This run uses the ASAP7 PDK with modified .lib files. The gates' delay, capacitance and power values were changed, so the results differ from those of the original ASAP7. The other PDK files (.lef, .gds, wire RC) are unchanged.

**src/rtl/otter_int_pkg.sv**
```systemverilog
// rtl/otter_int_pkg.sv - shared CSR addresses, trap FSM states and cause constants for the OTTER interrupt controller
package otter_int_pkg;

   localparam logic [11:0] MSTATUS = 12'h300;
   localparam logic [11:0] MIE     = 12'h304;
   localparam logic [11:0] MTVEC   = 12'h305;
   localparam logic [11:0] MEPC    = 12'h341;
   localparam logic [11:0] MCAUSE  = 12'h342;
   localparam logic [11:0] MIP     = 12'h344;

   localparam logic [31:0] MCAUSE_EXT_BASE = 32'h8000_0010;

   typedef enum logic [1:0] {
      IDLE,
      PEND,
      TAKE,
      ISR
   } int_state_t;

endpackage

```
**src/rtl/otter_int_sync.sv**
```systemverilog
// rtl/otter_int_sync.sv - parameterized-width two-flop synchronizer with async active-low reset
module otter_int_sync #(
   parameter int WIDTH = 4
) (
   input  logic             clk,
   input  logic             rst_n,
   input  logic [WIDTH-1:0] async_in,
   output logic [WIDTH-1:0] sync_out
);

   logic [WIDTH-1:0] meta_q, meta_d;
   logic [WIDTH-1:0] sync_q, sync_d;

   // Shift the raw lines through two stages before anyone looks at them.
   always_comb begin
      meta_d = async_in;
      sync_d = meta_q;
   end

   // Both stages clear on reset so no stale request survives it.
   always_ff @(posedge clk or negedge rst_n) begin
      if (!rst_n) begin
         meta_q <= '0;
         sync_q <= '0;
      end else begin
         meta_q <= meta_d;
         sync_q <= sync_d;
      end
   end

   assign sync_out = sync_q;

endmodule

```
**src/rtl/otter_int_controller.sv**
```systemverilog
// rtl/otter_int_controller.sv - machine-mode trap sequencer and CSRs; OTTER_INT_VECTORED_EN enables vectored mtvec
module otter_int_controller
   import otter_int_pkg::*;
#(
   parameter int          NUM_SRC     = 4,
   parameter logic [31:0] MTVEC_RESET = 32'h0000_0100
) (
   input  logic               CLK,
   input  logic               RST_N,
   input  logic [NUM_SRC-1:0] INT_REQ,
   input  logic               CSR_WE,
   input  logic [11:0]        CSR_ADDR,
   input  logic [31:0]        CSR_WD,
   output logic [31:0]        CSR_RD,
   input  logic               EX_VALID,
   input  logic               STALL,
   input  logic [31:0]        PC_EX,
   input  logic               MRET_EX,
   output logic               INT_TAKEN,
   output logic [31:0]        MTVEC_OUT,
   output logic [31:0]        MEPC_OUT
);

   logic [NUM_SRC-1:0] sync_vec;
   logic [NUM_SRC-1:0] pend;
   logic [3:0]         src;
   logic               csr_wr, take_edge, mret_edge;

   int_state_t         state_q, state_d;
   logic               st_mie_q, st_mie_d;
   logic               st_mpie_q, st_mpie_d;
   logic [NUM_SRC-1:0] mie_q, mie_d;
   logic [31:0]        mtvec_q, mtvec_d;
   logic [31:0]        mepc_q, mepc_d;
   logic [31:0]        mcause_q, mcause_d;
   logic               int_taken_q, int_taken_d;

   otter_int_sync #(.WIDTH(NUM_SRC)) u_sync (
      .clk      (CLK),
      .rst_n    (RST_N),
      .async_in (INT_REQ),
      .sync_out (sync_vec)
   );

   assign pend = sync_vec & mie_q;

   // Lowest pending index wins; scanning downward leaves the smallest one.
   always_comb begin
      src = '0;
      for (int i = NUM_SRC - 1; i >= 0; i--) begin
         if (pend[i]) src = i[3:0];
      end
   end

   // Next-state for the trap FSM and CSRs; hardware trap/return updates override software writes.
   always_comb begin
      state_d   = state_q;
      st_mie_d  = st_mie_q;
      st_mpie_d = st_mpie_q;
      mie_d     = mie_q;
      mtvec_d   = mtvec_q;
      mepc_d    = mepc_q;
      mcause_d  = mcause_q;

      csr_wr    = CSR_WE && !STALL;
      take_edge = (state_q == PEND) && (|pend) && st_mie_q && EX_VALID && !STALL && !MRET_EX;
      mret_edge = (state_q == ISR) && MRET_EX && EX_VALID && !STALL;

      case (state_q)
         IDLE: if ((|pend) && st_mie_q) state_d = PEND;
         PEND: begin
            if (!(|pend) || !st_mie_q) state_d = IDLE;
            else if (take_edge)        state_d = TAKE;
         end
         TAKE: state_d = ISR;
         ISR:  if (mret_edge) state_d = IDLE;
         default: state_d = IDLE;
      endcase

      if (csr_wr) begin
         case (CSR_ADDR)
            MSTATUS: begin
               st_mie_d  = CSR_WD[3];
               st_mpie_d = CSR_WD[7];
            end
            MIE:   mie_d = CSR_WD[NUM_SRC-1:0];
`ifdef OTTER_INT_VECTORED_EN
            MTVEC: mtvec_d = {CSR_WD[31:2], 1'b0, CSR_WD[0]};
`else
            MTVEC: mtvec_d = {CSR_WD[31:2], 2'b00};
`endif
            MEPC:  mepc_d = {CSR_WD[31:2], 2'b00};
            default: ;
         endcase
      end

      if (take_edge) begin
         mepc_d    = PC_EX;
         mcause_d  = MCAUSE_EXT_BASE + {28'b0, src};
         st_mpie_d = st_mie_q;
         st_mie_d  = 1'b0;
      end

      if (mret_edge) begin
         st_mie_d  = st_mpie_q;
         st_mpie_d = 1'b1;
      end

      int_taken_d = (state_d == TAKE);
   end

   // FSM state, CSR storage and the registered trap strobe.
   always_ff @(posedge CLK or negedge RST_N) begin
      if (!RST_N) begin
         state_q     <= IDLE;
         st_mie_q    <= 1'b0;
         st_mpie_q   <= 1'b0;
         mie_q       <= '0;
         mtvec_q     <= {MTVEC_RESET[31:2], 2'b00};
         mepc_q      <= '0;
         mcause_q    <= '0;
         int_taken_q <= 1'b0;
      end else begin
         state_q     <= state_d;
         st_mie_q    <= st_mie_d;
         st_mpie_q   <= st_mpie_d;
         mie_q       <= mie_d;
         mtvec_q     <= mtvec_d;
         mepc_q      <= mepc_d;
         mcause_q    <= mcause_d;
         int_taken_q <= int_taken_d;
      end
   end

   // Combinational CSR read port; unmapped addresses return zero.
   always_comb begin
      CSR_RD = '0;
      case (CSR_ADDR)
         MSTATUS: CSR_RD = {24'b0, st_mpie_q, 3'b0, st_mie_q, 3'b0};
         MIE:     CSR_RD = {{(32-NUM_SRC){1'b0}}, mie_q};
         MTVEC:   CSR_RD = mtvec_q;
         MEPC:    CSR_RD = mepc_q;
         MCAUSE:  CSR_RD = mcause_q;
         MIP:     CSR_RD = {{(32-NUM_SRC){1'b0}}, sync_vec};
         default: CSR_RD = '0;
      endcase
   end

`ifdef OTTER_INT_VECTORED_EN
   assign MTVEC_OUT = {mtvec_q[31:2], 2'b00} + (mtvec_q[0] ? {26'b0, mcause_q[3:0], 2'b00} : 32'b0);
`else
   assign MTVEC_OUT = {mtvec_q[31:2], 2'b00};
`endif
   assign MEPC_OUT  = mepc_q;
   assign INT_TAKEN = int_taken_q;

endmodule
```
**config.mk**
```make
export PLATFORM = asap7
export DESIGN_NAME = otter_int_controller
export DESIGN_NICKNAME = d
export VERILOG_FILES = /design/src/rtl/otter_int_pkg.sv /design/src/rtl/otter_int_sync.sv /design/src/rtl/otter_int_controller.sv
export SDC_FILE = /design/constraint.sdc
export NUM_CORES = 1
export LEC_CHECK = 0
export ABC_CLOCK_PERIOD_IN_PS = 420
export BUFFER_PORTS_ARGS = -buffer_cell BUFx2_ASAP7_75t_R
export CORE_MARGIN = 1
export CORE_UTILIZATION = 53
export CORNER = WC
export DETAILED_ROUTE_END_ITERATION = 16
export PLACE_DENSITY_LB_ADDON = 0.2
export SETUP_SLACK_MARGIN = 10.0
export SKIP_LAST_GASP = 1
export SLEW_MARGIN = 20
export SYNTH_ARGS = -nofsm -noshare
export SYNTH_HDL_FRONTEND = slang
export SYNTH_HIERARCHICAL = 1
export SYNTH_MINIMUM_KEEP_SIZE = 0
export SYNTH_SLANG_ARGS = --single-unit
export WC_NLDM_LIB_FILES = /design/modified/asap7sc7p5t_AO_RVT_SS_nldm_211120.lib /design/modified/asap7sc7p5t_INVBUF_RVT_SS_nldm_220122.lib /design/modified/asap7sc7p5t_OA_RVT_SS_nldm_211120.lib /design/modified/asap7sc7p5t_SIMPLE_RVT_SS_nldm_211120.lib /design/modified/asap7sc7p5t_SEQ_RVT_SS_nldm_220123.lib
```
**constraint.sdc**
```tcl
# times in ps, capacitances in fF
create_clock -name CLK -period 420 [get_ports CLK]
set_clock_uncertainty 10 [all_clocks]
set_input_delay 84 -clock CLK [delete_from_list [all_inputs] [get_ports CLK]]
set_output_delay 84 -clock CLK [all_outputs]
set_load 5 [all_outputs]
```
**asap7_excerpts/config.mk**
```make
# Excerpt of asap7/config.mk
# The design's config.mk overrides what is set with ?=.
export DONT_USE_CELLS          = *x1p*_ASAP7* *xp*_ASAP7*
export DONT_USE_CELLS          += SDF* ICG*
export IO_PLACER_H             ?= M4
export IO_PLACER_V             ?= M5
export MIN_ROUTING_LAYER       ?= M2
export MIN_CLK_ROUTING_LAYER   ?= M4
export MAX_ROUTING_LAYER       ?= M7
```
**asap7_excerpts/tech.lef**
```lef
# Excerpt of asap7/lef/asap7_tech_1x_201209.lef
LAYER M2
  TYPE ROUTING ;
  DIRECTION HORIZONTAL ;
  WIDTH 0.018 ;
  PITCH 0.045 0.036 ;
END M2
LAYER M3
  TYPE ROUTING ;
  DIRECTION VERTICAL ;
  PITCH 0.036 ;
  WIDTH 0.018 ;
END M3
LAYER M4
  TYPE ROUTING ;
  DIRECTION HORIZONTAL ;
  PITCH 0.048 ;
  WIDTH 0.024 ;
END M4
LAYER M5
  TYPE ROUTING ;
  DIRECTION VERTICAL ;
  PITCH 0.048 ;
  WIDTH 0.024 ;
END M5
LAYER M6
  TYPE ROUTING ;
  DIRECTION HORIZONTAL ;
  PITCH 0.064 ;
  WIDTH 0.032 ;
END M6
LAYER M7
  TYPE ROUTING ;
  DIRECTION VERTICAL ;
  PITCH 0.064 ;
  WIDTH 0.032 ;
  TYPE ROUTING ;
  DIRECTION VERTICAL ;
END M7
# Excerpt of asap7/lef/asap7sc7p5t_28_R_1x_220121a.lef
SITE asap7sc7p5t
  CLASS CORE ;
  SIZE 0.054 BY 0.270 ;
END asap7sc7p5t
```
**asap7_excerpts/setRC.tcl**
```tcl
# Excerpt of asap7/setRC.tcl
# Resistance in kohm and capacitance in fF, per um of wire. Final timing uses extracted values instead.
set_layer_rc -layer M2 -resistance 4.62311E-02 -capacitance 1.84542E-01
set_layer_rc -layer M3 -resistance 3.63251E-02 -capacitance 1.53955E-01
set_layer_rc -layer M4 -resistance 2.03083E-02 -capacitance 1.89434E-01
set_layer_rc -layer M5 -resistance 1.93005E-02 -capacitance 1.71593E-01
set_layer_rc -layer M6 -resistance 1.18619E-02 -capacitance 1.76146E-01
set_layer_rc -layer M7 -resistance 1.25311E-02 -capacitance 1.47030E-01
set_wire_rc -signal -resistance 3.23151E-02 -capacitance 1.73323E-01
set_wire_rc -clock -resistance 5.13971E-02 -capacitance 1.44549E-01
```
**asap7_excerpts/modified/cells.lib**
```liberty
/* modified .lib (not the original values) */
/* An excerpt, not the whole library; the values are the modified ones that the flow read. It holds,
   for a selection of cell families, the type with the most instances after synthesis (run 1). It
   also covers part of the worst setup path after synthesis (run 1). Delay tables are given for some
   arcs of that path, cut to the rows and columns near its slews and loads. Where several tables fit
   an arc's edges, the slowest sets its delay; tables that set no delay on this path are left out.
   Further tables are examples, with their first few index points only. All files have the units and
   conditions of the first. Everything else is left out. */
/* /design/modified/asap7sc7p5t_AO_RVT_SS_nldm_211120.lib (modified) */
library (asap7sc7p5t_AO_RVT_SS_nldm_211120) {
  delay_model : table_lookup;
  capacitive_load_unit (1,ff);
  leakage_power_unit : "1pW";
  time_unit : "1ps";
  voltage_unit : "1V";
  nom_voltage : 0.63;
  lu_table_template (delay_template_7x7_x1) {
    variable_1 : input_net_transition;
    variable_2 : total_output_net_capacitance;
  }
  cell (AO21x1_ASAP7_75t_R) {
    area : 0.08748;
    leakage_power () {
      value : 1451.97;
    }
    pin (Y) {
      direction : output;
      function : "(A1 * A2) + (B)";
      max_capacitance : 46.08;
      timing () {
        related_pin : "A1";
        timing_sense : positive_unate;
        timing_type : combinational;
        cell_rise (delay_template_7x7_x1) {
          index_1 ("5, 10, 20");
          index_2 ("0.72, 1.44");
          values ( \
            "18.8884, 22.9077", \
            "19.855, 23.8767", \
            "21.7245, 25.7199" \
          );
        }
      }
    }
    pin (A1) {
      direction : input;
      capacitance : 0.560812;
      rise_capacitance : 0.560812;
      fall_capacitance : 0.552695;
    }
    pin (A2) {
      direction : input;
      capacitance : 0.575795;
      rise_capacitance : 0.575535;
      fall_capacitance : 0.575795;
    }
    pin (B) {
      direction : input;
      capacitance : 0.576764;
      rise_capacitance : 0.572622;
      fall_capacitance : 0.576764;
    }
  }
}
/* /design/modified/asap7sc7p5t_INVBUF_RVT_SS_nldm_220122.lib (modified) */
library (asap7sc7p5t_INVBUF_RVT_SS_nldm_211120) {
  lu_table_template (delay_template_7x7_x1) {
    variable_1 : input_net_transition;
    variable_2 : total_output_net_capacitance;
  }
  power_lut_template (power_template_7x7_x1) {
    variable_1 : input_transition_time;
    variable_2 : total_output_net_capacitance;
  }
  cell (BUFx2_ASAP7_75t_R) {
    area : 0.0729;
    leakage_power () {
      value : 1244.69;
    }
    pin (Y) {
      direction : output;
      function : "A";
      max_capacitance : 92.16;
    }
    pin (A) {
      direction : input;
      capacitance : 0.531825;
      rise_capacitance : 0.531825;
      fall_capacitance : 0.531694;
    }
  }
  cell (BUFx3_ASAP7_75t_R) {
    area : 0.08748;
    pin (Y) {
      direction : output;
      function : "A";
      max_capacitance : 92.16;
      timing () {
        related_pin : "A";
        timing_sense : positive_unate;
        timing_type : combinational;
        cell_fall (delay_template_7x7_x1) {
          index_1 ("10, 20");
          index_2 ("5.76, 11.52, 23.04");
          values ( \
            "31.5583, 40.4516, 57.3082", \
            "34.8261, 43.7267, 60.5965" \
          );
        }
      }
    }
    pin (A) {
      direction : input;
      capacitance : 0.617092;
      rise_capacitance : 0.617039;
      fall_capacitance : 0.617092;
    }
  }
  cell (BUFx4f_ASAP7_75t_R) {
    area : 0.11664;
    pin (Y) {
      direction : output;
      function : "A";
      max_capacitance : 184.32;
      timing () {
        related_pin : "A";
        timing_sense : positive_unate;
        timing_type : combinational;
        cell_fall (delay_template_7x7_x1) {
          index_1 ("10, 20, 40, 80");
          index_2 ("5.76, 11.52");
          values ( \
            "28.823, 35.7775", \
            "32.0495, 39.0035", \
            "38.2656, 45.2146", \
            "47.8566, 55.0397" \
          );
        }
      }
    }
    pin (A) {
      direction : input;
      capacitance : 0.996043;
      rise_capacitance : 0.996043;
      fall_capacitance : 0.995208;
    }
  }
  cell (INVx1_ASAP7_75t_R) {
    area : 0.04374;
    leakage_power () {
      value : 693.015;
    }
    pin (Y) {
      direction : output;
      function : "!A";
      max_capacitance : 46.08;
      timing () {
        related_pin : "A";
        timing_sense : negative_unate;
        timing_type : combinational;
        cell_rise (delay_template_7x7_x1) {
          index_1 ("5, 10");
          index_2 ("0.72, 1.44");
          values ( \
            "7.15394, 10.5288", \
            "8.42796, 11.8261" \
          );
        }
      }
      internal_power () {
        related_pin : "A";
        rise_power (power_template_7x7_x1) {
          index_1 ("5, 10");
          index_2 ("0.72, 1.44");
          values ( \
            "0.195592, 0.198611", \
            "0.190001, 0.194304" \
          );
        }
      }
    }
    pin (A) {
      direction : input;
      capacitance : 0.439862;
      rise_capacitance : 0.439862;
      fall_capacitance : 0.439365;
    }
  }
}
/* /design/modified/asap7sc7p5t_OA_RVT_SS_nldm_211120.lib (modified) */
library (asap7sc7p5t_OA_RVT_SS_nldm_211120) {
  lu_table_template (delay_template_7x7_x1) {
    variable_1 : input_net_transition;
    variable_2 : total_output_net_capacitance;
  }
  power_lut_template (power_template_7x7_x1) {
    variable_1 : input_transition_time;
    variable_2 : total_output_net_capacitance;
  }
  cell (OAI22x1_ASAP7_75t_R) {
    area : 0.1458;
    leakage_power () {
      value : 1565.93;
    }
    pin (Y) {
      direction : output;
      function : "(!A1 * !A2) + (!B1 * !B2)";
      max_capacitance : 46.08;
      timing () {
        related_pin : "A2";
        timing_sense : negative_unate;
        timing_type : combinational;
        when : "(!A1 * B1 * !B2)";
        cell_rise (delay_template_7x7_x1) {
          index_1 ("10, 20, 40, 80");
          index_2 ("2.88, 5.76, 11.52");
          values ( \
            "25.0576, 39.893, 69.125", \
            "27.3867, 42.2885, 71.5186", \
            "32.3851, 47.027, 76.4845", \
            "41.5333, 57.6611, 86.7864" \
          );
        }
      }
      internal_power () {
        related_pin : "B2";
        when : "(!A1 * A2 * !B1)";
        rise_power (power_template_7x7_x1) {
          index_1 ("5, 10");
          index_2 ("0.72, 1.44, 2.88");
          values ( \
            "0.39124, 0.39248, 0.393584", \
            "0.38647, 0.387103, 0.389792" \
          );
        }
      }
    }
    pin (A1) {
      direction : input;
      capacitance : 0.81869;
      rise_capacitance : 0.812153;
      fall_capacitance : 0.81869;
    }
    pin (A2) {
      direction : input;
      capacitance : 0.933576;
      rise_capacitance : 0.933576;
      fall_capacitance : 0.931907;
    }
    pin (B1) {
      direction : input;
      capacitance : 0.747144;
      rise_capacitance : 0.747144;
      fall_capacitance : 0.745063;
    }
    pin (B2) {
      direction : input;
      capacitance : 0.86193;
      rise_capacitance : 0.86193;
      fall_capacitance : 0.852767;
    }
  }
}
/* /design/modified/asap7sc7p5t_SIMPLE_RVT_SS_nldm_211120.lib (modified) */
library (asap7sc7p5t_SIMPLE_RVT_SS_nldm_211120) {
  lu_table_template (delay_template_7x7_x1) {
    variable_1 : input_net_transition;
    variable_2 : total_output_net_capacitance;
  }
  cell (AND4x1_ASAP7_75t_R) {
    area : 0.10206;
    leakage_power () {
      value : 1162.06;
    }
    pin (Y) {
      direction : output;
      function : "(A * B * C * D)";
      max_capacitance : 46.08;
      timing () {
        related_pin : "A";
        timing_sense : positive_unate;
        timing_type : combinational;
        cell_rise (delay_template_7x7_x1) {
          index_1 ("5, 10");
          index_2 ("0.72, 1.44");
          values ( \
            "22.726, 26.5044", \
            "23.3283, 27.0932" \
          );
        }
      }
    }
    pin (A) {
      direction : input;
      capacitance : 0.492224;
      rise_capacitance : 0.491639;
      fall_capacitance : 0.492224;
    }
    pin (B) {
      direction : input;
      capacitance : 0.454737;
      rise_capacitance : 0.454737;
      fall_capacitance : 0.446897;
    }
    pin (C) {
      direction : input;
      capacitance : 0.451505;
      rise_capacitance : 0.451505;
      fall_capacitance : 0.442302;
    }
    pin (D) {
      direction : input;
      capacitance : 0.468568;
      rise_capacitance : 0.468568;
      fall_capacitance : 0.458174;
    }
  }
  cell (NAND2x1_ASAP7_75t_R) {
    area : 0.08748;
    leakage_power () {
      value : 560.945;
    }
    pin (Y) {
      direction : output;
      function : "(!A) + (!B)";
      max_capacitance : 46.08;
      timing () {
        related_pin : "A";
        timing_sense : negative_unate;
        timing_type : combinational;
        cell_rise (delay_template_7x7_x1) {
          index_1 ("5, 10, 20");
          index_2 ("0.72, 1.44, 2.88");
          values ( \
            "8.7558, 11.5321, 16.9678", \
            "9.71755, 12.5177, 17.976", \
            "11.7869, 14.5701, 20.0285" \
          );
        }
      }
    }
    pin (A) {
      direction : input;
      capacitance : 0.952646;
      rise_capacitance : 0.952646;
      fall_capacitance : 0.919193;
    }
    pin (B) {
      direction : input;
      capacitance : 0.952177;
      rise_capacitance : 0.952083;
      fall_capacitance : 0.952177;
    }
  }
  cell (NOR2x1_ASAP7_75t_R) {
    area : 0.08748;
    leakage_power () {
      value : 689.79;
    }
    pin (Y) {
      direction : output;
      function : "(!A * !B)";
      max_capacitance : 46.08;
      timing () {
        related_pin : "A";
        timing_sense : negative_unate;
        timing_type : combinational;
        cell_rise (delay_template_7x7_x1) {
          index_1 ("5, 10, 20");
          index_2 ("0.72, 1.44, 2.88");
          values ( \
            "9.2035, 12.2726, 18.3437", \
            "10.2807, 13.3725, 19.4686", \
            "12.1455, 15.2604, 21.3936" \
          );
        }
      }
    }
    pin (A) {
      direction : input;
      capacitance : 0.846185;
      rise_capacitance : 0.821783;
      fall_capacitance : 0.846185;
    }
    pin (B) {
      direction : input;
      capacitance : 0.860089;
      rise_capacitance : 0.860089;
      fall_capacitance : 0.858538;
    }
  }
  cell (OR2x2_ASAP7_75t_R) {
    area : 0.08748;
    pin (Y) {
      direction : output;
      function : "(A) + (B)";
      max_capacitance : 92.16;
      timing () {
        related_pin : "B";
        timing_sense : positive_unate;
        timing_type : combinational;
        cell_fall (delay_template_7x7_x1) {
          index_1 ("10, 20, 40");
          index_2 ("1.44, 2.88, 5.76");
          values ( \
            "20.5039, 23.4804, 28.3879", \
            "22.1131, 25.0966, 30.0051", \
            "25.6706, 28.6306, 33.5131" \
          );
        }
      }
    }
    pin (A) {
      direction : input;
      capacitance : 0.406809;
      rise_capacitance : 0.399593;
      fall_capacitance : 0.406809;
    }
    pin (B) {
      direction : input;
      capacitance : 0.418666;
      rise_capacitance : 0.418666;
      fall_capacitance : 0.417801;
    }
  }
  cell (OR4x1_ASAP7_75t_R) {
    area : 0.10206;
    pin (Y) {
      direction : output;
      function : "(A) + (B) + (C) + (D)";
      max_capacitance : 46.08;
      timing () {
        related_pin : "D";
        timing_sense : positive_unate;
        timing_type : combinational;
        cell_fall (delay_template_7x7_x1) {
          index_1 ("5, 10");
          index_2 ("1.44, 2.88, 5.76");
          values ( \
            "36.0116, 41.7877, 51.3091", \
            "36.6053, 42.3613, 51.8937" \
          );
        }
      }
    }
    pin (A) {
      direction : input;
      capacitance : 0.47643;
      rise_capacitance : 0.47643;
      fall_capacitance : 0.474006;
    }
    pin (B) {
      direction : input;
      capacitance : 0.438497;
      rise_capacitance : 0.432994;
      fall_capacitance : 0.438497;
    }
    pin (C) {
      direction : input;
      capacitance : 0.435034;
      rise_capacitance : 0.428234;
      fall_capacitance : 0.435034;
    }
    pin (D) {
      direction : input;
      capacitance : 0.451454;
      rise_capacitance : 0.44315;
      fall_capacitance : 0.451454;
    }
  }
  cell (OR5x1_ASAP7_75t_R) {
    area : 0.11664;
    leakage_power () {
      value : 506.316;
    }
    pin (Y) {
      direction : output;
      function : "(A) + (B) + (C) + (D) + (E)";
      max_capacitance : 46.08;
      timing () {
        related_pin : "D";
        timing_sense : positive_unate;
        timing_type : combinational;
        cell_fall (delay_template_7x7_x1) {
          index_1 ("5, 10");
          index_2 ("0.72, 1.44, 2.88");
          values ( \
            "39.6412, 43.68, 50.0539", \
            "40.2821, 44.3215, 50.6935" \
          );
        }
      }
    }
    pin (A) {
      direction : input;
      capacitance : 0.41543;
      rise_capacitance : 0.41543;
      fall_capacitance : 0.413639;
    }
    pin (B) {
      direction : input;
      capacitance : 0.373876;
      rise_capacitance : 0.368513;
      fall_capacitance : 0.373876;
    }
    pin (C) {
      direction : input;
      capacitance : 0.372547;
      rise_capacitance : 0.365565;
      fall_capacitance : 0.372547;
    }
    pin (D) {
      direction : input;
      capacitance : 0.373648;
      rise_capacitance : 0.365424;
      fall_capacitance : 0.373648;
    }
    pin (E) {
      direction : input;
      capacitance : 0.405636;
      rise_capacitance : 0.396562;
      fall_capacitance : 0.405636;
    }
  }
  cell (TIEHIx1_ASAP7_75t_R) {
    area : 0.04374;
    leakage_power () {
      value : 0.970527;
    }
    pin (H) {
      direction : output;
      function : "1";
    }
  }
}
/* /design/modified/asap7sc7p5t_SEQ_RVT_SS_nldm_220123.lib (modified) */
library (asap7sc7p5t_SEQ_RVT_SS_nldm_220123) {
  lu_table_template (delay_template_7x7) {
    variable_1 : input_net_transition;
    variable_2 : total_output_net_capacitance;
  }
  power_lut_template (passive_power_template_7x1) {
    variable_1 : input_transition_time;
  }
  cell (DFFASRHQNx1_ASAP7_75t_R) {
    area : 0.37908;
    leakage_power () {
      value : 3283.6;
    }
    pin (QN) {
      direction : output;
      function : "IQN";
      max_capacitance : 46.08;
      timing () {
        related_pin : "CLK";
        timing_sense : non_unate;
        timing_type : rising_edge;
        cell_rise (delay_template_7x7) {
          index_1 ("5, 10, 20");
          index_2 ("0.72, 1.44, 2.88");
          values ( \
            "51.2795, 56.8085, 65.9766", \
            "52.5321, 58.071, 67.2365", \
            "55.0606, 60.6048, 69.7714" \
          );
        }
      }
    }
    pin (CLK) {
      direction : input;
      capacitance : 0.499079;
      rise_capacitance : 0.499079;
      fall_capacitance : 0.498405;
      internal_power () {
        when : "(!D * !RESETN * !SETN * !QN)";
        rise_power (passive_power_template_7x1) {
          index_1 ("5, 10, 20");
          values ( \
            "0.396941, 0.394002, 0.389345" \
          );
        }
      }
    }
    pin (D) {
      direction : input;
      capacitance : 0.606983;
      rise_capacitance : 0.606983;
      fall_capacitance : 0.599947;
    }
    pin (RESETN) {
      direction : input;
      capacitance : 0.809629;
      rise_capacitance : 0.809629;
      fall_capacitance : 0.806226;
    }
    pin (SETN) {
      direction : input;
      capacitance : 1.18037;
      rise_capacitance : 1.18037;
      fall_capacitance : 1.17978;
    }
    ff (IQN,IQNN) {
      clear : "!SETN";
      clocked_on : "CLK";
      next_state : "!D";
      preset : "!RESETN";
    }
  }
}
```
Results with the modified .lib:
Cells and area after synthesis (run 1), for the excerpt's cell types
{"lib_cell": "INVx1", "n": 87, "area_um2": 3.805}
{"lib_cell": "DFFASRHQNx1", "n": 82, "area_um2": 31.085}
{"lib_cell": "AO21x1", "n": 43, "area_um2": 3.762}
{"lib_cell": "NOR2x1", "n": 43, "area_um2": 3.762}
{"lib_cell": "NAND2x1", "n": 33, "area_um2": 2.887}
{"lib_cell": "OAI22x1", "n": 30, "area_um2": 4.374}
{"lib_cell": "AND4x1", "n": 30, "area_um2": 3.062}
{"lib_cell": "BUFx2", "n": 30, "area_um2": 2.187}
{"lib_cell": "BUFx3", "n": 9, "area_um2": 0.787}
{"lib_cell": "OR5x1", "n": 4, "area_um2": 0.467}
{"lib_cell": "OR4x1", "n": 4, "area_um2": 0.408}
{"lib_cell": "BUFx4f", "n": 3, "area_um2": 0.350}
{"lib_cell": "OR2x2", "n": 3, "area_um2": 0.262}
{"lib_cell": "TIEHIx1", "n": 2, "area_um2": 0.087}
{"lib_cell": "other types (21)", "n": 129, "area_um2": 15.980}
{"lib_cell": "total", "n": 532, "area_um2": 73.264}

Cell delays on the worst setup path before layout (run 1)
Ideal clock, no wire load.
{"block": "synth_path_start", "kind": "input -> output", "input_arrival_ps": 84.0}
{"lib_cell": "OR4x1", "arc": "D -> Y", "edges": "fall -> fall", "input_slew_ps": 0.0, "load_fF": 1.72, "arc_delay_ps": 36.5}
{"lib_cell": "OR2x2", "arc": "B -> Y", "edges": "fall -> fall", "input_slew_ps": 18.7, "load_fF": 1.19, "arc_delay_ps": 21.4}
{"lib_cell": "OR5x1", "arc": "D -> Y", "edges": "fall -> fall", "input_slew_ps": 9.3, "load_fF": 0.62, "arc_delay_ps": 39.6}
{"lib_cell": "BUFx3", "arc": "A -> Y", "edges": "fall -> fall", "input_slew_ps": 14.3, "load_fF": 8.51, "arc_delay_ps": 37.2}
{"lib_cell": "BUFx4f", "arc": "A -> Y", "edges": "fall -> fall", "input_slew_ps": 31.3, "load_fF": 9.32, "arc_delay_ps": 39.9}
{"lib_cell": "OAI22x1", "arc": "A2 -> Y", "edges": "fall -> rise", "input_slew_ps": 27.0, "load_fF": 5.00, "arc_delay_ps": 40.0}
{"block": "synth_capture", "arrival_time_ps": 298.6, "t_required_ps": 326.0, "slack_ps": 27.4}

Results with the modified .lib:
==> metrics.md, run 1 <==
| Metric | Value |
|---|---|
| Status | finished clean |
| DP Worst Slack | -7.13 ps |
| Detailed placer's ending HPWL | between 1000 and 1500 um |
| Final worst slack | 8.00 ps |
| GP Congestion | roughly 0.56 |
| Setup crit start kind | primary input |
| CTS tree | built |
| RSZ-0062 raised after global routing | true |
| Row count | 43 |
| Fillcell total | between 700 and 800 |
| First-pass GRT wire length | about 2800 um |
| TritonCTS Sinks | 82 |
| Vias in the first global route | 5691 |
| Slew Limit Fails | 0 |
| NumNets Final | 853 |
| Final instance area | between 90 and 100 um2 |
| Clock Latency Late Sink | approximately 83 ps |
| Crit path max fanout | 7 |
| Clock Tree Root | BUFx4 |
| Critical Path End Type | output pin |
| Critical Path Start | CSR_ADDR[4] |
| Power Total | 857 uW |
| Max-cap violations | 0 |
| Remaining antenna violation count | 0 |
| Reported leakage power | roughly 800 nW |
| Fin util | ~67% |
| Fraction of layout cells with a size suffix above 1 | between 40% and 50% |
| Hold Crit Endpoint | mie_q[1] |
| Actual slew at the worst max-slew pin | 170 ps |
| Seq/Total Area, Yosys | between 40% and 50% |
| DR DRC count | 0 |
| Synth top area share | 42.4% |
| Warnings, synthesis | 33 |
| Area Overhead vs Synth | 23.8% |
| Die W | 13.8 um |
| RR Endpoint | MEPC_OUT[25] |
| Gr usage total | between 10% and 20% |
| Worst hold path type | in2reg |
| Drt pass-1 iters | 3 |
| Largest net degree at the start of global routing | just over 50 |
| Worst Path Arrival | roughly 320 ps |
| Drt initial violations | 125 |
| Max Buffers Root-to-Sink | 2 |
| Yosys reg bits | between 80 and 90 |
| Avg WL per Cell | 2.08 um |
| Final wirelength | ~1800 um |
| Relative slew slack | a little under half |
| Reg clk slew, reported paths | 34 ps |
| Port bufs | 180 |
| Final Hold Vio Count | 0 |
| Hold path startpoint | CSR_WD[1] |
| CTS H-Tree Depth | 3 |
| CORE AREA | about 140 um2 |
| Die Height | ~14 um |
| Maximum VDD drop | 4100 uV |
| Inserted Clock Buffers | 9 |
| Vias post-DR | between 5000 and 6000 |
| Gr ovfl total | 0 |
| Hold depth | 2 |
| Reg2reg path depth | 5 |
| Top_reg_cell synth | DFFASRHQNx1 |
| Final hold slack | roughly 16 ps |
| Achievable Freq | ~2400 MHz |
| Dominant cell type by area after synthesis | DFFASRHQNx1 |
| GR Layer Usage M3 | 23.0% |
| GRT M2 Usage | roughly a quarter |
| Ant. Diodes | 0 |
| M4 Usage GRT | under 10% |
| Tmin final | between 400 and 500 ps |
| Placed cell areas | a little under 90 um2 |
| Syn Area/Cell | 0.138 um2 |
| Finish-stage setup viols | 0 |
| Worst R2R Start | mie_q[2] |
| Cell count after synthesis | between 500 and 600 |
| Syn Std Cell Area | between 70 and 80 um2 |
| Pwr Density | between 9000 and 10000 nW/um2 |
| Die area | between 150 and 200 um2 |
| Commonest cells in the netlist | INVx1 (87), DFFASRHQNx1 (82), AO21x1 (43), NOR2x1 (43), NAND2x1 (33) |
| Starting density of the core | a little over half |
| CP Class | in2out |
| Worst endpoint required time | 326 ps |
| GRT Max-Usage Layer | M2 |
| Synth cell types | 35 |
| I/O pins | between 150 and 200 |
| Post-DR vias/cell | slightly below 7 |
| Period utilization | between 90% and 100% |
| R2r setup slk | around 130 ps |
| Asr flop ratio synth | 100% |
| Largest cells by area after synthesis | DFFASRHQNx1 (42%), OAI22x1 (6.0%), OA22x2 (5.8%) |
| Most frequent cell after synthesis | INVx1 |
-- flip-flops by register name (all words and copies together), names as in the netlist --
register	flops
st_mpie_q	1
MEPC_OUT	32
state_q	2
INT_TAKEN	1
mcause_q	3
mie_q	4
u_sync/sync_out	4
u_sync/meta_q	4
mtvec_q	30
st_mie_q	1
-- worst max-delay path by stage --
stage,end,slack (ps),cells after the start
finish,CSR_RD[4],8,8
global route,CSR_RD[4],3,8
CTS,CSR_RD[29],10,7
detailed placement,CSR_RD[20],-7,7
global placement,CSR_RD[31],-5,8
floorplan,CSR_RD[10],27,6
-- critical path, cell delays in order --
cell,delay (ps)
BUFx12f,18
OR4x1,36
OR2x2,22
OR5x1,52
BUFx6f,36
OAI22x1,17
AO21x1,21
BUFx3,30
-- final cells by class --
cell class	count	area (um2)	area share, %
clock buffers	12	1.22	1.35
clock inverters	3	0.262	0.289
inverters	96	4.48	4.94
multi-input cells	284	30.5	33.6
flip-flops and latches	82	31.1	34.3
well taps	86	2.51	2.77
tie cells	84	3.67	4.05
repair buffers	210	16.9	18.7
-- cell families (layout without fill, tap and decap cells) --
group / Yosys count / after routing / synth area share (%)
compound gates: 147 / 147 / 23.9
buf+inv: 163 / 321 / 15.8
flops: 82 / 82 / 42.4
other cells: 3 / 84 / 0.179
simple gates: 137 / 137 / 17.7
-- routing by layer --
layer  up-vias  share of wire, %  wire length [um]
M1        2152                 -                 -
M2        3089                33               596
M3         497                48               863
M4         114                12               215
M5           0               6.1               109
M6           0                 0                 0
M7           -                 0                 0
-- power breakdown --
part / total, mW / internal (mW) / switching (mW)
Combinational: 0.274 / 0.152 / 0.122
Sequential: 0.446 / 0.413 / 0.0334
Clock: 0.137 / 0.0722 / 0.0643
-- stage by stage --
step                setup TNS (ps)  instances
detailed placement            -101        835
finish                           0        857
global route                     0        857
global placement             -51.3        835
CTS                              0        856
floorplan                        0        613
-- cells in the final DEF, fill, tap and decap left out, types with 2 or more instances in the layout --
| cell type | count |
|---|---|
| BUFx2 | 170 |
| INVx1 | 87 |
| DFFASRHQNx1 | 82 |
| TIEHIx1 | 82 |
| NOR2x1 | 43 |
| AO21x1 | 43 |
| NAND2x1 | 33 |
| OAI22x1 | 30 |
| AND4x1 | 30 |
| OA21x2 | 30 |
| OA22x2 | 29 |
| BUFx3 | 26 |
| BUFx4 | 10 |
| BUFx6f | 8 |
| INVx3 | 8 |
| AND2x2 | 7 |
| AO22x1 | 5 |
| AND5x1 | 5 |
| OR5x1 | 4 |
| INVx4 | 4 |
| AND3x1 | 4 |
| BUFx4f | 4 |
| OR4x1 | 3 |
| OR2x2 | 3 |
| AO222x2 | 3 |
| OA211x2 | 2 |
| OR3x1 | 2 |
| TIELOx1 | 2 |
| BUFx12f | 2 |
-- repair_timing --
action                                 CTS  global route
resized for setup                       17            25
setup buffers                            1             1
endpoints found under the hold margin    4             0
hold buffers                             4             0
pin swaps                                4             6
setup endpoints to repair               27            23
gates cloned                             1             0
Note: power is estimated with default switching activity, not from simulation.
==> run 2, diff against run 1 <==
--- a/config.mk
+++ b/config.mk
@@ -5,6 +5,7 @@
 export SDC_FILE = /design/constraint.sdc
 export NUM_CORES = 1
 export LEC_CHECK = 0
+export ABC_AREA = 1
 export ABC_CLOCK_PERIOD_IN_PS = 420
 export BUFFER_PORTS_ARGS = -buffer_cell BUFx2_ASAP7_75t_R
 export CORE_MARGIN = 1
Results with the modified .lib:
==> run 2 against run 1 <==
Against the previous run: cell area up 6.2%; utilization up 0.98 points; clock-buffer cell count unchanged; synthesized cell count up 8.5%; global-route usage down 0.91 points; flip-flop and latch count unchanged; wire length down 6.2%; synthesized area up 4.6%; via count down 2.4%.
==> metrics.md, run 2 <==
| Metric | Value |
|---|---|
| Ant. Diodes | 0 |
| Avg WL per Cell | between 1.5 and 2 um |
| Status | finished clean |
| Warnings, synthesis | 33 |
| Yosys reg bits | 82 |
| Critical Path End Type | output pin |
| Tmin final | between 300 and 400 ps |
| Drt pass-1 iters | 4 |
| Post-DR vias/cell | between 6 and 7 |
| Worst endpoint required time | 326 ps |
| Synth cell types | 28 |
| Most common cell after layout, fill and taps aside | BUFx2 |
| Most frequent cell after synthesis | INVx1 |
| Achievable Freq | approximately 2500 MHz |
| WL M2 | around 600 um |
| Worst Path Arrival | around 300 ps |
| Die W | approximately 14 um |
| Fraction of layout cells with a size suffix above 1 | 34.7% |
| Sum Neg Setup Slack | 0 ps |
| Inserted Clock Buffers | 9 |
| Final wirelength | between 1500 and 2000 um |
| NumNets Final | roughly 930 |
| M3 wire length | a little under 800 um |
| Max Buffers Root-to-Sink | 2 |
| Fillcell total | 786 |
| CTS tree | built |
| Largest net degree at the start of global routing | 54 |
| Commonest cells in the netlist | INVx1 (108), DFFASRHQNx1 (82), NOR2x1 (69) |
| Gr usage total | around a tenth |
| Finish-stage setup viols | 0 |
| First-pass GRT wire length | 2650 um |
| Critical path's slowest cell | BUFx2 |
| Placed cell areas | 94.1 um2 |
| Critical path cell sequence | BUFx2, AND2x2, NAND2x2, NOR2x2, AND2x2, NAND2x2, BUFx6f, OAI22x1, BUFx2 |
| Maximum VDD drop | 2360 uV |
| Drt initial violations | about 120 |
| DR top layer | M5 |
| Die area | 197 um2 |
| Slew Limit Fails | 0 |
| Row count | 44 |
| Setup crit start kind | primary input |
| Largest cells by area after synthesis | DFFASRHQNx1 (41%), NOR2x1 (7.9%), NAND2x1 (6.7%) |
| Non-Filler Instances | between 900 and 1000 |
| Pwr Density | 5050 nW/um2 |
| DR DRC count | 0 |
| Critical path's top delay family | simple AND/OR/NAND/NOR gates |
| Max-cap violations | 0 |
| Starting density of the core | a little over half |
| Area Overhead vs Synth | 25.7% |
| RSZ-0062 raised after global routing | false |
| Remaining antenna violation count | 0 |
| Seq/Total Area, Yosys | 40.6% |
| Critical path buffers and inverters | 3 |
| Die Height | between 10 and 15 um |
| Vias post-DR | approximately 5700 |
| TritonCTS Sinks | 82 |
| Crit path max fanout | 11 |
| Post_cts resized | 0 |
| Post-Place Cells | between 900 and 1000 |
| Reg clk slew, reported paths | 37 ps |
| DP Worst Slack | around 16 ps |
| Dominant cell type by area after synthesis | DFFASRHQNx1 |
| Period utilization | a little over nine tenths |
| Clock Tree Root | BUFx4 |
| Most frequent cells in the layout | BUFx2 (195), INVx1 (108), DFFASRHQNx1 (82), TIEHIx1 (82), NOR2x1 (69) |
| Top_reg_cell synth | DFFASRHQNx1 |
| Worst hold path type | in2reg |
| Clock Latency Late Sink | between 80 and 90 ps |
| CORE AREA | about 140 um2 |
| CTS H-Tree Depth | 3 |
| GP Congestion | ~0.58 |
| Synth top area share | about 41% |
| Actual slew at the worst max-slew pin | approximately 200 ps |
| Fin util | between 60% and 70% |
| CP Class | in2out |
| Final worst slack | between 20 and 25 ps |
| Syn Area/Cell | approximately 0.13 um2 |
| Relative slew slack | between 30 and 40% |
| Port bufs | 180 |
| M4 wire len | approximately 190 um |
| Syn Std Cell Area | between 70 and 80 um2 |
| Reported leakage power | ~840 nW |
| I/O pins | 183 |
| Final Hold Vio Count | 0 |
| Max reg flops | 32 |
| Detailed placer's ending HPWL | around 1300 um |
| Cell count after synthesis | between 500 and 600 |
| Asr flop ratio synth | 100% |
| Vias in the first global route | between 5000 and 6000 |
| Gr ovfl total | 0 |
| Critical Path Max Stage Delay | 39 ps |
| Final instance area | 96.3 um2 |
==> run 2: cell count changes in the layout (fill, tap and decap cells not counted), moves of 18 or more <==
cell | previous run | this run
OA22x2 | 29 | 0
AND4x1 | 30 | 0
NAND3x1 | 0 | 23
INVx1 | 87 | 108
NOR2x1 | 43 | 69
OAI21x1 | 1 | 36
NAND2x1 | 33 | 59
AND2x2 | 7 | 25
OA21x2 | 30 | 0
BUFx3 | 26 | 2
BUFx2 | 170 | 195
==> run 2: final cells by class <==
cell class                 instances  area (um2)  share of cell area [%]
clock inverter                     4       0.423                   0.439
tap                               88        2.57                    2.66
tie                               84        3.67                    3.81
sequential                        82        31.1                    32.3
multi-input combinational        341        35.8                    37.1
clock buffer                      12        1.22                    1.27
inverter                         123        5.73                    5.95
timing repair buffer             207        15.8                    16.5
==> run 2: worst min-delay path: cells and delay by family <==
kind | cells | cell delay [ps]
buf+inv | 2 | 29
compound gates | 1 | 9
==> run 2: timing repair <==
item / 4_1_cts / 5_1_grt
endpoints found under the setup margin: 0 / 3
setup buffers: 0 / 4
hold buffers: 4 / 0
hold endpoints to repair: 4 / 0
==> run 2: layer usage <==
| layer | global-route usage, % | vias to the layer above |
|---|---|---|
| M3 | 20.1 | 379 |
| M4 | 3.56 | 104 |
| M7 | 0 | - |
| M2 | 23.6 | 3002 |
| M6 | 0 | 0 |
| M1 | - | 2227 |
| M5 | 4.86 | 0 |
==> run 2: per-stage QoR <==
step	hold slack, ps	total power [mW]
after detailed placement	36.7	0.348
after CTS	5.13	0.489
final	9.16	0.487
after global routing	1.25	0.497
after floorplan	36.5	0.321
after global placement	36.7	0.347
==> run 2: path summary, 6_finish.rpt <==
path | from | end | slack [ps] | cells past startpoint
max | CSR_ADDR[8] | CSR_RD[9] | 21 | 9
min | PC_EX[0] | MEPC_OUT[0] | 9 | 3
max reg2reg | state_q[1] | MEPC_OUT[27] | 80 | 6
min reg2reg | u_sync/meta_q[1] | u_sync/sync_out[1] | 36 | 1
max in group asynchronous | RST_N | mtvec_q[18] | 265 | 2
min in group asynchronous | RST_N | mtvec_q[25] | 13 | 1
==> run 2: cell families (layout without fill, tap and decap cells) <==
kind of cell	count (synthesis)	in the layout	share of synthesized area [%]
compound gates	109	109	16.4
buf+inv	151	346	12.6
flops	82	82	40.6
other cells	3	84	0.171
simple gates	232	232	30.2
==> run 2: where the power goes <==
| part | total (mW) | switching [mW] | internal, mW |
|---|---|---|---|
| sequential | 0.281 | 0.00538 | 0.276 |
| clock | 0.146 | 0.0691 | 0.0769 |
| combinational | 0.0592 | 0.0283 | 0.0302 |
==> run 3, diff against run 2 <==
--- a/config.mk
+++ b/config.mk
@@ -9,7 +9,7 @@
 export ABC_CLOCK_PERIOD_IN_PS = 420
 export BUFFER_PORTS_ARGS = -buffer_cell BUFx2_ASAP7_75t_R
 export CORE_MARGIN = 1
-export CORE_UTILIZATION = 53
+export CORE_UTILIZATION = 50
 export CORNER = WC
 export DETAILED_ROUTE_END_ITERATION = 16
 export PLACE_DENSITY_LB_ADDON = 0.2
Results with the modified .lib:
==> run 3 against run 2 <==
Against the previous run: the run now ends with setup timing unresolved; utilization down 3.5 points; via count up 1.0%; critical path type unchanged; power down 1.1%; clock-buffer cell count up 1; sequential power about the same; first-iteration DRC count down 16%.
==> metrics.md, run 3 (synthesis results as in run 2) <==
| Metric | Value |
|---|---|
| Detailed placer's ending HPWL | about 1300 um |
| Fin util | ~64% |
| Relative slew slack | a little under half |
| Avg WL per Cell | roughly 1.8 um |
| Max Buffers Root-to-Sink | 2 |
| Final worst slack | -0.709 ps |
| CTS tree | built |
| Reg clk slew, reported paths | 34 ps |
| TritonCTS Sinks | around 80 |
| Post-DR vias/cell | approximately 6.2 |
| Most common cell after layout, fill and taps aside | BUFx2 |
| Gr ovfl total | 0 |
| Most frequent cells in the layout | BUFx2 (186), INVx1 (108), DFFASRHQNx1 (82), TIEHIx1 (82), NOR2x1 (69) |
| Critical path cell sequence | BUFx2, INVx2, NOR2x2, AND3x4, AND2x2, INVx3, BUFx10, OAI22x1, BUFx2 |
| Reg2reg path depth | 6 |
| Worst hold path type | in2reg |
| Reported leakage power | 845 nW |
| Final Hold Vio Count | 0 |
| CTS H-Tree Depth | 3 |
| Largest net degree at the start of global routing | 47 |
| Pwr Density | ~5000 nW/um2 |
| Comb pwr share | about an eighth |
| Slew Limit Fails | 0 |
| Critical Path Max Stage Delay | approximately 44 ps |
| Hold path startpoint | PC_EX[1] |
| Worst Path Arrival | around 330 ps |
| Maximum VDD drop | 1760 uV |
| Row count | 45 |
| Clk network pwr share | between 20% and 30% |
| CORE AREA | ~150 um2 |
| Die area | roughly 210 um2 |
| Internal | 383 uW |
| Critical path's slowest cell | BUFx2 |
| Status | finished, violations left |
| Setup crit start kind | primary input |
| CP most frequent cell | BUFx2 |
| Drt initial violations | a little under 100 |
| CP Class | in2out |
| Achievable Freq | about 2400 MHz |
| Actual slew at the worst max-slew pin | 174 ps |
| M4 wire len | 163 um |
| DP Worst Slack | 14.5 ps |
| Critical path buffers and inverters | 5 |
| Inserted Clock Buffers | 9 |
| Crit path max fanout | 25 |
| Post-CTS Repair Setup Buffers | 0 |
| Vias in the first global route | between 5000 and 6000 |
| Die Height | about 14 um |
| Finish-stage setup viols | 1 |
| Tmin final | between 400 and 500 ps |
| GP Congestion | slightly below 0.6 |
| Die W | about 14 um |
| Critical path's top delay family | buffers and inverters |
| Starting density of the core | roughly 51% |
| DR DRC count | 0 |
| Final wirelength | between 1500 and 2000 um |
| Reg power frac | 58.5% |
| WL M2 | between 600 and 700 um |
| Switching power total | between 90 and 100 uW |
| RR Endpoint | MEPC_OUT[11] |
| Worst R2R Start | state_q[1] |
| Vias post-DR | slightly below 6000 |
| R2r setup slk | between 100 and 150 ps |
| Clock Latency Late Sink | between 80 and 90 ps |
| Worst endpoint required time | 326 ps |
| Fraction of layout cells with a size suffix above 1 | about 34% |
| Max reg flops | 32 |
| Max-cap violations | 0 |
| Drt pass-1 iters | 3 |
| Area Overhead vs Synth | 25.3% |
| I/O pins | 183 |
| Critical Path End Type | output pin |
| Failing checks | setup timing |
| Port bufs | 180 |
| Remaining antenna violation count | 0 |
| Period utilization | 100% |
| Switching share of power | roughly a fifth |
| Gr usage total | 10.1% |
| M3 wire length | 763 um |
| NumNets Final | around 900 |
| Ant. Diodes | 0 |
| Hold Crit Endpoint | MEPC_OUT[1] |
| First-pass GRT wire length | ~2700 um |
| Hold depth | 3 |
| Clock Tree Root | BUFx4 |
| RSZ-0062 raised after global routing | true |
-- run 3: worst max path at each step --
stage,depth (start not counted),end,startpoint
floorplan,7,CSR_RD[11],CSR_ADDR[8]
global placement,9,CSR_RD[12],CSR_ADDR[8]
detailed placement,9,CSR_RD[25],CSR_ADDR[8]
CTS,9,CSR_RD[25],CSR_ADDR[8]
global route,9,CSR_RD[11],CSR_ADDR[8]
finish,9,CSR_RD[10],CSR_ADDR[0]
-- run 3: area by class of cell --
cell class / count / area (um2)
tie cells: 84 / 3.67
repair buffers: 198 / 15.6
inverters: 123 / 5.73
clock buffers: 13 / 1.34
multi-input cells: 341 / 35.8
fillers: 863 / 53.6
flip-flops and latches: 82 / 31.1
clock inverters: 2 / 0.190
well taps: 90 / 2.62
-- run 3: worst register-to-register path, delay by kind of cell, from the launching register on --
family	cells	stage delay (ps)
buf+inv	1	81
flops	1	87
simple gates	4	95
compound gates	1	18
-- run 3: power by group through the flow --
stage | registers [mW] | logic, mW | clock network (mW)
3_3_place_gp | 0.289 | 0.0575 | 0
2_1_floorplan | 0.289 | 0.0324 | 0
6_report | 0.282 | 0.0589 | 0.141
5_1_grt | 0.282 | 0.0618 | 0.150
4_1_cts | 0.282 | 0.0590 | 0.143
3_5_place_dp | 0.289 | 0.0581 | 0
-- run 3: repair_timing --
| action | CTS | global route |
|---|---|---|
| hold buffers | 4 | 0 |
| endpoints found under the setup margin | 0 | 24 |
| resized for setup | 0 | 3 |
| hold endpoints to repair | 4 | 0 |
-- run 3: routing by layer --
layer,track usage [%],share of wire [%]
M7,0,0
M6,0,0
M5,4.48,6.1
M4,3.09,9.7
M3,18.8,45
M2,23.3,39
-- run 3: per-stage QoR --
step | instances | power [mW] | hold WS [ps] | TNS [ps] | cell area [um2]
floorplan | 658 | 0.321 | 36.5 | 0 | 80.1
global placement | 914 | 0.347 | 36.7 | 0 | 94.0
detailed placement | 914 | 0.348 | 36.9 | 0 | 94.0
CTS | 933 | 0.484 | 7.74 | 0 | 95.8
global route | 933 | 0.493 | 5.43 | 0 | 96.0
finish | 933 | 0.481 | 10.9 | -0.709 | 96.0
